## src/rtl/fir_pwm_dac.sv

```systemverilog
// rtl/fir_pwm_dac.sv - double-buffered PWM DAC fed by the FIR sample stream (option: FIR_PWM_DITHER_EN)
module fir_pwm_dac #(
  parameter int N_BITS   = 16,
  parameter int PWM_BITS = 4
) (
  input  logic                     ck,
  input  logic                     rst,
  input  logic signed [N_BITS-1:0] sample,
  input  logic                     sample_ready,
  output logic                     pwm_out,
  output logic                     sample_taken,
  output logic                     overrun
);

  localparam logic [PWM_BITS-1:0] CNT_MAX = {PWM_BITS{1'b1}};

  typedef enum logic {
    IDLE = 1'b0,
    RUN  = 1'b1
  } state_t;

  state_t              state_q, state_d;
  logic [PWM_BITS-1:0] cnt_q, cnt_d;
  logic [PWM_BITS-1:0] duty_q, duty_d;
  logic [N_BITS-1:0]   pending_q, pending_d;
  logic                pending_valid_q, pending_valid_d;
  logic                ready_q, ready_d;
  logic                pwm_q, pwm_d;
  logic                taken_q, taken_d;
  logic                overrun_q, overrun_d;

  logic                rise;
  logic                boundary;
  logic                load;

`ifdef FIR_PWM_DITHER_EN
  logic [N_BITS-1:0]          held_q, held_d;
  logic [N_BITS-PWM_BITS-1:0] resid_q, resid_d;
  logic [N_BITS-1:0]          dither_src;
  logic [N_BITS:0]            dither_sum;
`endif

  // Strobe edge detect, period boundary / load decision, capture buffer and overrun
  always_comb begin
    rise     = sample_ready & ~ready_q;
    ready_d  = sample_ready;
    // IDLE has a boundary only when something is waiting to start the first period
    boundary = (state_q == IDLE) ? pending_valid_q : (cnt_q == CNT_MAX);
    load     = boundary & pending_valid_q;

    // Offset-binary conversion: inverting the MSB adds 2^(N_BITS-1)
    pending_d       = rise ? {~sample[N_BITS-1], sample[N_BITS-2:0]} : pending_q;
    // A capture coinciding with a load refills the buffer, so valid stays set
    pending_valid_d = rise | (pending_valid_q & ~load);
    overrun_d       = overrun_q | (rise & pending_valid_q & ~load);
    taken_d         = load;
  end

  // Period counter, run/idle state and the registered PWM compare
  always_comb begin
    state_d = state_q;
    cnt_d   = cnt_q;
    pwm_d   = 1'b0;
    if (state_q == IDLE) begin
      if (pending_valid_q) begin
        state_d = RUN;
        cnt_d   = '0;
      end else begin
        cnt_d = CNT_MAX;
      end
    end else begin
      cnt_d = cnt_q + 1'b1;
      pwm_d = (cnt_q < duty_q);
    end
  end

`ifdef FIR_PWM_DITHER_EN
  // Error-feedback duty: every boundary re-quantises held sample plus carried residual
  always_comb begin
    held_d     = load ? pending_q : held_q;
    dither_src = load ? pending_q : held_q;
    dither_sum = {1'b0, dither_src} + {{(PWM_BITS+1){1'b0}}, resid_q};
    duty_d     = duty_q;
    resid_d    = resid_q;
    if (boundary) begin
      if (dither_sum[N_BITS]) begin
        duty_d  = CNT_MAX;
        resid_d = '0;
      end else begin
        duty_d  = dither_sum[N_BITS-1 -: PWM_BITS];
        resid_d = dither_sum[N_BITS-PWM_BITS-1:0];
      end
    end
  end
`else
  // Plain truncation: duty only moves when a pending sample is loaded
  always_comb begin
    duty_d = load ? pending_q[N_BITS-1 -: PWM_BITS] : duty_q;
  end
`endif

  // State registers with synchronous active-low reset
  always_ff @(posedge ck) begin
    if (!rst) begin
      state_q         <= IDLE;
      cnt_q           <= CNT_MAX;
      duty_q          <= '0;
      pending_q       <= '0;
      pending_valid_q <= 1'b0;
      ready_q         <= 1'b0;
      pwm_q           <= 1'b0;
      taken_q         <= 1'b0;
      overrun_q       <= 1'b0;
`ifdef FIR_PWM_DITHER_EN
      held_q          <= '0;
      resid_q         <= '0;
`endif
    end else begin
      state_q         <= state_d;
      cnt_q           <= cnt_d;
      duty_q          <= duty_d;
      pending_q       <= pending_d;
      pending_valid_q <= pending_valid_d;
      ready_q         <= ready_d;
      pwm_q           <= pwm_d;
      taken_q         <= taken_d;
      overrun_q       <= overrun_d;
`ifdef FIR_PWM_DITHER_EN
      held_q          <= held_d;
      resid_q         <= resid_d;
`endif
    end
  end

  assign pwm_out      = pwm_q;
  assign sample_taken = taken_q;
  assign overrun      = overrun_q;

endmodule

```

## config.mk

```make
export PLATFORM = asap7
export DESIGN_NAME = fir_pwm_dac
export DESIGN_NICKNAME = d
export VERILOG_FILES = /design/src/rtl/fir_pwm_dac.sv
export SDC_FILE = /design/constraint.sdc
export NUM_CORES = 1
export LEC_CHECK = 0
export ABC_AREA = 0
export BUFFER_PORTS_ARGS = -buffer_cell BUFx2_ASAP7_75t_R
export CORE_MARGIN = 2.5
export CORE_UTILIZATION = 40
export CORNER = BC
export CTS_BUF_LIST = BUFx2_ASAP7_75t_R
export CTS_CLUSTER_SIZE = 20
export DETAILED_ROUTE_END_ITERATION = 8
export PLACE_DENSITY = 0.64
export SLEW_MARGIN = 20
export SYNTH_ARGS = -nofsm -noshare
export SYNTH_HDL_FRONTEND = slang
export SYNTH_SLANG_ARGS = --single-unit
```

## constraint.sdc

```tcl
# times in ps, capacitances in fF
create_clock -name ck -period 170 [get_ports ck]
set_input_delay 34 -clock ck [delete_from_list [all_inputs] [get_ports ck]]
set_output_delay 34 -clock ck [all_outputs]
set_load 0.5 [all_outputs]
```

==> impl_metrics.csv, run 1 <==
group,metric,value,unit
synth,synthSimpleGateAreaFrac,17.9,%
finish,num_antenna_cells,0,
global_route,grt_start_max_net_pins,15,
min_path,holdPathStages,2,
finish,register_area,5.25,um^2
worst_setup_path,cp_data_arrival_time,178,ps
sta,tns,0,ps
global_route,grt_overflow_total,0,
min_path,hp-class,"input pin to flop",
floorplanning,chipWidth,10.2,um
power_and_ir_drop,ir_drop,0.00769,V
sta,finalSetupViolations,0,
synth,synth_fa_ha_area_share,0,%
placed_design,gp_congestion,0.464,
min_path,hold_end,"ready_q",
synth,yosysWarnings,1,
route,wl_m2,65,um
finish,fin_nets,117,
finish,layout_common_cells,"18 x INVx1, 18 x DFFHQNx1, 12 x BUFx2",
power_and_ir_drop,fin_total_pwr,0.000299,W
flow_run,drv_cap,0,
clocking,cts_max_level,1,
synth,syn-num-nets,101,
clocking,cts_tree,"built",
sta,rsz0062_at_grt,"no",
placed_design,post-place-ws,15.9,ps
sta,hold_viol,0,
power_and_ir_drop,power_density,23400,mW/mm^2
floorplanning,die-area,104,um^2
route,wl_m4,21,um
clocking,clockRootBuffer,"BUFx2",
status,status,"finished, final reports clean",
sta,timing.final.ws_setup,17.4,ps
clocking,holdBufCountCts,0,
worst_setup_path,cp-end-kind,"flop",
route,drtPass1Iterations,2,
synth,yosysSeqAreaShare,48.8,%
sta,timing.slew.headroom,81.8,%
synth,synth_xor_area_share,2.99,%
sta,fmax,6550,MHz
clocking,clkLatencyLatePin,32,ps
sta,fin_worst_skew,2.27,ps
worst_setup_path,crit_fanout,9,
sta,min_period_over_period,89.8,%
synth,synthDistinctLibCells,18,
finish,drive_gt1_share,36.5,%
worst_setup_path,rr_startpoint,"cnt_q[2]",
sta,drv_slew,0,
synth,ys_ff_latch,18,
floorplanning,num_rows,18,
synth,synth_compound_area_share,20.9,%
global_route,grt_usage,2.09,%
min_path,hp-start,"sample_ready",
finish,multiInputGateArea,4.49,um^2
global_route,grt_pass1_vias,647,
route,vias_per_cell,5.16,
clocking,cts_resized,0,
global_route,grtUsagem4,1.67,%
worst_setup_path,reg2reg_to,"duty_q[3]",
clocking,clk_pin_slew,21,ps
synth,syn_inst,82,
worst_setup_path,cp_data_required_time,196,ps
route,wl_m3,66,um
placed_design,place_area,12.6,um^2
placed_design,placement.io_buffers,9,
floorplanning,pin_count,22,
sta,finalCriticalPeriod,153,ps
worst_setup_path,critical_path_class,"flop to flop",
worst_setup_path,rr_worst_depth,4,
synth,syn-cell-area,10.7,um^2
finish,final_area,12.8,um^2
global_route,grt_pass1_wl,266,um
power_and_ir_drop,leakage,7.47,nW
floorplanning,die_height,10.2,um
synth,synth_comb_area_leader,"compound AO/OA/AOI/OAI gates",
route,routedWlPerCell,1.20,um
route,totalWireLength,159,um
synth,syn_avg_cell_area,0.131,um^2
floorplanning,core_area,24.9,um^2
route,vias,681,
global_route,busiest_layer,"M2",
clocking,post-cts-setup-buffer-count,0,
placed_design,place.detailed.hpwl,129,um
clocking,cts_buffer_depth,2,
worst_setup_path,crit_path_start_kind,"flop",
worst_setup_path,r2r_slack,17,ps
finish,num-fill-cells,145,
route,antenna_left,0,
route,drc,0,
global_route,grtUsagem3,3.33,%
global_route,use_m2,4.37,%
finish,syn_to_final_growth,19.1,%
sta,max_slew.worst_pin.slew,58.2,ps
clocking,clock-sinks,18,
clocking,numCtsBuffers,3,
floorplanning,start_util,43.1,%
route,drtIter0Drc,14,
## how the worst max path moves through the flow
stage | from | end | slack (ps) | depth (start not counted)
after floorplan | cnt_q[1] | duty_q[0] | 18 | 5
after global placement | cnt_q[2] | duty_q[1] | 15 | 4
after detailed placement | cnt_q[2] | duty_q[3] | 16 | 4
after CTS | cnt_q[2] | duty_q[3] | 18 | 4
after global routing | cnt_q[2] | duty_q[3] | 15 | 4
final | cnt_q[2] | duty_q[3] | 17 | 4
## through the flow
step	hold slack, ps	util [%]	instances
floorplan	37.0	-	82
global placement	46.2	50.5	129
detailed placement	46.1	50.5	129
CTS	15.6	51.3	132
global route	15.0	51.3	132
finish	15.8	51.3	132
## final cells by class
type / instances / share of cell area [%]
well taps: 36 / 8.20
inverters: 18 / 6.15
clock buffers: 3 / 1.71
repair buffers: 13 / 7.86
flip-flops and latches: 18 / 41.0
multi-input cells: 44 / 35.1
## flip-flops by register name, summed over array words and instances, names as in the netlist
signal	cells
cnt_q	4
duty_q	4
pending_q	4
overrun	1
pending_valid_q	1
pwm_out	1
ready_q	1
sample_taken	1
state_q	1
## critical path, cell delays in order (launching register included)
cell,delay (ps)
DFFHQNx1,41
OR4x1,33
AO21x1,36
NAND2x1,14
OA211x2,21
## cells in the mapped netlist
cell	instances	area, um^2
BUFx2	1	0.0729
OR3x1	1	0.0875
OR4x1	1	0.102
DFFHQNx1	18	5.25
OR2x4	1	0.117
AO21x1	7	0.612
AND4x1	3	0.306
XNOR2x2	1	0.160
NAND2x1	9	0.787
INVx1	18	0.787
OA21x2	1	0.102
AND2x2	4	0.350
AO32x1	1	0.117
NOR2x1	2	0.175
OA211x2	11	1.28
XOR2x2	1	0.160
BUFx6f	1	0.146
AO22x1	1	0.131
## cell families (layout without fill, tap and decap cells)
kind of cell	Yosys count	count (layout)
xor gates and xnor gates	2	2
AOI/OAI and AO/OA	21	21
buffers and inverters	20	34
and+or+nand+nor	21	21
DFF	18	18
## power breakdown
part / switching, W / internal (W) / leakage (nW) / total [W]
clock network: 0.0000468 / 0.0000242 / 0.130 / 0.0000710
registers: 0.00000650 / 0.000171 / 2.80 / 0.000177
logic: 0.0000229 / 0.0000276 / 4.54 / 0.0000505
total: 0.0000762 / 0.000223 / 7.47 / 0.000299
## layer usage
layer	up-vias	part of all wire [%]
M7	-	0
M6	0	0
M5	0	3.8
M4	6	13
M3	41	42
M2	336	41
M1	298	-
Power figures use the tool's default switching activity.
==> run 2, diff against run 1 <==
- CORE_MARGIN: 2.5 -> not set
==> run 2 against run 1 <==
Net effect:
- combinational power is essentially flat
- utilization is 0.23 points higher
- maximum frequency up 0.81%
- sequential share of layout area fell by 0.19 points
- via count is 1.2% lower
- critical path type unchanged
- highest routed layer unchanged
==> impl_metrics.csv, run 2 (synthesis gave the netlist of run 1 again) <==
group,metric,value,unit
status,status,"finished, final reports clean",
sta,finalSetupViolations,0,
clocking,clockRootBuffer,"BUFx2",
worst_setup_path,cp_data_arrival_time,178,ps
sta,rsz0062_at_grt,"no",
global_route,grt_usage,4.15,%
sta,max_slew.worst_pin.slew,56.9,ps
power_and_ir_drop,switchingPower,0.0000804,W
power_and_ir_drop,comb_power_share,16.6,%
clocking,clk_pin_slew,23,ps
floorplanning,die-area,51.6,um^2
route,wl_m4,11,um
clocking,cts_buffer_depth,2,
finish,num-fill-cells,141,
power_and_ir_drop,internal_power,0.000224,W
sta,holdWs,14.3,ps
worst_setup_path,r2r_slack,19,ps
global_route,grt_pass1_vias,687,
sta,fin_worst_skew,2.27,ps
power_and_ir_drop,power_frac_clock,25.2,%
route,vias_per_cell,5.06,
sta,timing.slew.headroom,82.2,%
worst_setup_path,crit_path_start_kind,"flop",
global_route,grt_pass1_wl,263,um
sta,tns,0,ps
worst_setup_path,crit_fanout,9,
route,drtPass1Iterations,2,
clocking,numCtsBuffers,3,
floorplanning,pin_count,22,
clocking,clock-sinks,18,
clocking,cts_tree,"built",
worst_setup_path,critical_path_class,"flop to flop",
power_and_ir_drop,ir_drop,0.00695,V
power_and_ir_drop,switching_share,26.4,%
power_and_ir_drop,power_frac_seq,58.2,%
route,wl_m3,62,um
floorplanning,chipWidth,7.18,um
finish,layout_common_cells,"18 x INVx1, 18 x DFFHQNx1, 12 x BUFx2",
global_route,grt_overflow_total,0,
route,drtIter0Drc,12,
floorplanning,core_area,24.9,um^2
placed_design,gp_congestion,0.463,
route,totalWireLength,144,um
sta,timing.final.ws_setup,18.6,ps
route,drc,0,
finish,num_antenna_cells,0,
clocking,holdBufCountCts,0,
route,antenna_left,0,
floorplanning,die_height,7.18,um
global_route,grt_start_max_net_pins,15,
clocking,cts_resized,0,
sta,fmax,6610,MHz
worst_setup_path,cp_data_required_time,196,ps
flow_run,drv_cap,0,
route,routedWlPerCell,1.08,um
finish,top_regs,"cnt_q: 4 flops, duty_q: 4 flops, pending_q: 4 flops",
sta,min_period_over_period,89.0,%
min_path,hp-class,"input pin to flop",
sta,finalCriticalPeriod,151,ps
power_and_ir_drop,leakage,7.50,nW
sta,hold_viol,0,
finish,syn_to_final_growth,19.7,%
placed_design,place.detailed.hpwl,113,um
placed_design,post-place-ws,14.9,ps
finish,fin_nets,117,
power_and_ir_drop,power_density,23700,mW/mm^2
worst_setup_path,cp-end-kind,"flop",
finish,drive_gt1_share,37.1,%
route,vias,673,
clocking,post-cts-setup-buffer-count,0,
clocking,cts_max_level,1,
floorplanning,num_rows,18,
clocking,clkLatencyLatePin,33,ps
floorplanning,start_util,43.1,%
placed_design,placement.io_buffers,9,
route,wl_m2,64,um
sta,drv_slew,0,
run 2: per-stage QoR:
step	cell area, um^2	utilization, %	power [W]	std cells
after floorplan	10.7	-	0.000224	82
after global placement	12.6	50.5	0.000234	129
after detailed placement	12.6	50.5	0.000234	129
after CTS	12.9	51.6	0.000307	133
after global routing	12.9	51.6	0.000316	133
final	12.9	51.6	0.000305	133
run 2: path summary, 6_finish.rpt:
check,endpoint,start,cells past startpoint
setup / recovery,duty_q[3],cnt_q[2],4
hold / removal,ready_q,sample_ready,2
setup reg to reg,duty_q[3],cnt_q[2],4
hold reg to reg,overrun,overrun,2
run 2: critical path, cell delays in order, from the launching register on:
cell	delay, ps
DFFHQNx1	41
OR4x1	32
AO21x1	36
NAND2x1	13
OA211x2	20
run 2: per-layer routing:
metal,track usage (%),part of all wire (%)
M4,1.97,7.6
M5,2.60,3.5
M6,0,0
M7,0,0
M2,8.85,44
M3,7.18,43
run 2: cell type report:
type,instances,area (um^2),area share [%]
flip-flops and latches,18,5.25,40.8
clock buffers,3,0.219,1.70
repair buffers,13,1.01,7.82
well taps,36,1.05,8.16
clock inverters,1,0.0583,0.454
multi-input cells,44,4.49,34.9
inverters,18,0.787,6.12
run 2: power by group through the flow:
stage | clock network (W) | logic, W | registers, W
after detailed placement | 0 | 0.0000508 | 0.000183
after global routing | 0.0000842 | 0.0000533 | 0.000178
after global placement | 0 | 0.0000502 | 0.000184
after floorplan | 0 | 0.0000391 | 0.000185
after CTS | 0.0000785 | 0.0000509 | 0.000177
final | 0.0000769 | 0.0000505 | 0.000177
==> run 3, diff against run 2 <==
- RECOVER_POWER: not set -> 50
==> run 3 against run 2 <==
Net effect:
- sequential share of layout area about the same
- cell count did not move
- sequential power hardly changed
- critical endpoint unchanged
- register-to-register slack about the same
- hold slack unchanged
==> impl_metrics.csv, run 3 (synthesis gave the netlist of run 1 again) <==
group,metric,value,unit
finish,drive_gt1_share,37.1,%
sta,finalSetupViolations,0,
clocking,clk_pin_slew,23,ps
power_and_ir_drop,power_density,23700,mW/mm^2
sta,fin_worst_skew,2.27,ps
clocking,clkLatencyLatePin,33,ps
worst_setup_path,cp_data_arrival_time,178,ps
worst_setup_path,critical_path_class,"flop to flop",
floorplanning,pin_count,22,
sta,holdWs,14.3,ps
floorplanning,die-area,51.6,um^2
clocking,clockRootBuffer,"BUFx2",
worst_setup_path,crit_path_start_kind,"flop",
global_route,grt_pass1_wl,263,um
route,totalWireLength,144,um
placed_design,place.detailed.hpwl,113,um
clocking,cts_max_level,1,
min_path,hold_end,"ready_q",
finish,top_regs,"cnt_q: 4 flops, duty_q: 4 flops, pending_q: 4 flops",
sta,drv_slew,0,
power_and_ir_drop,leakage,7.48,nW
status,status,"finished, final reports clean",
flow_run,drv_cap,0,
min_path,holdPathStages,2,
route,wl_m3,62,um
sta,min_period_over_period,89.0,%
route,vias_per_cell,5.06,
floorplanning,core_area,24.9,um^2
finish,num_antenna_cells,0,
worst_setup_path,reg2reg_to,"duty_q[3]",
worst_setup_path,crit_fanout,9,
route,wl_m2,64,um
min_path,hp-start,"sample_ready",
route,drtIter0Drc,12,
route,antenna_left,0,
worst_setup_path,rr_startpoint,"cnt_q[2]",
route,highest_layer,"M5",
sta,timing.slew.headroom,82.2,%
sta,rsz0062_at_grt,"no",
global_route,grt_start_max_net_pins,15,
min_path,hp-class,"input pin to flop",
route,drtPass1Iterations,2,
global_route,grt_pass1_vias,687,
worst_setup_path,cp_data_required_time,196,ps
power_and_ir_drop,ir_drop,0.00695,V
floorplanning,num_rows,18,
clocking,post-cts-setup-buffer-count,0,
sta,fmax,6610,MHz
placed_design,placement.io_buffers,9,
clocking,clock-sinks,18,
route,drc,0,
clocking,numCtsBuffers,3,
route,routedWlPerCell,1.08,um
floorplanning,die_height,7.18,um
worst_setup_path,r2r_slack,19,ps
placed_design,gp_congestion,0.463,
floorplanning,chipWidth,7.18,um
sta,finalCriticalPeriod,151,ps
floorplanning,start_util,43.1,%
worst_setup_path,cp-end-kind,"flop",
finish,layout_common_cells,"18 x INVx1, 18 x DFFHQNx1, 13 x BUFx2",
finish,num-fill-cells,140,
finish,syn_to_final_growth,19.5,%
route,vias,673,
clocking,cts_resized,0,
sta,tns,0,ps
worst_setup_path,rr_worst_depth,4,
sta,hold_viol,0,
route,wl_m4,11,um
finish,fin_nets,117,
clocking,cts_buffer_depth,2,
sta,max_slew.worst_pin.slew,56.9,ps
clocking,holdBufCountCts,0,
clocking,cts_tree,"built",
global_route,grt_overflow_total,0,
global_route,grt_usage,4.15,%
-- run 3: area by class of cell --
cell class | count | area [um^2] | share of cell area, %
sequential | 18 | 5.25 | 40.9
tap | 36 | 1.05 | 8.17
inverter | 18 | 0.787 | 6.13
multi-input combinational | 44 | 4.49 | 35.0
clock inverter | 1 | 0.0583 | 0.454
clock buffer | 3 | 0.219 | 1.70
timing repair buffer | 13 | 0.991 | 7.72
-- run 3: through the flow --
stage	util [%]	std cells	power (W)	worst slack, ps	instance area [um^2]
floorplan	-	82	0.000224	18.4	10.7
global placement	50.5	129	0.000234	15.7	12.6
detailed placement	50.5	129	0.000234	14.9	12.6
CTS	51.6	133	0.000307	17.4	12.9
global route	51.5	133	0.000315	13.6	12.8
finish	51.5	133	0.000304	18.6	12.8
-- run 3: worst max path at each step --
stage | start | to | slack [ps] | cells after the start
6_report | cnt_q[2] | duty_q[3] | 19 | 4
5_1_grt | cnt_q[2] | duty_q[3] | 14 | 4
4_1_cts | cnt_q[2] | duty_q[0] | 17 | 4
3_5_place_dp | cnt_q[2] | duty_q[0] | 15 | 4
3_3_place_gp | cnt_q[2] | duty_q[1] | 16 | 4
2_1_floorplan | cnt_q[1] | duty_q[0] | 18 | 5
-- run 3: power by group --
group,switching (W),internal [W],total [W]
combinational,0.0000230,0.0000273,0.0000503
sequential,0.00000647,0.000171,0.000177
clock,0.0000510,0.0000260,0.0000769
total,0.0000804,0.000224,0.000304
-- run 3: critical path: stages (launching register included) --
cell and delay, ps:
DFFHQNx1 41, OR4x1 32, AO21x1 36, NAND2x1 13, OA211x2 20
-- run 3: layer usage --
| metal | vias up | global-route usage [%] |
|---|---|---|
| M6 | 0 | 0 |
| M7 | - | 0 |
| M2 | 339 | 8.85 |
| M1 | 299 | - |
| M3 | 28 | 7.18 |
| M5 | 0 | 2.60 |
| M4 | 7 | 1.97 |
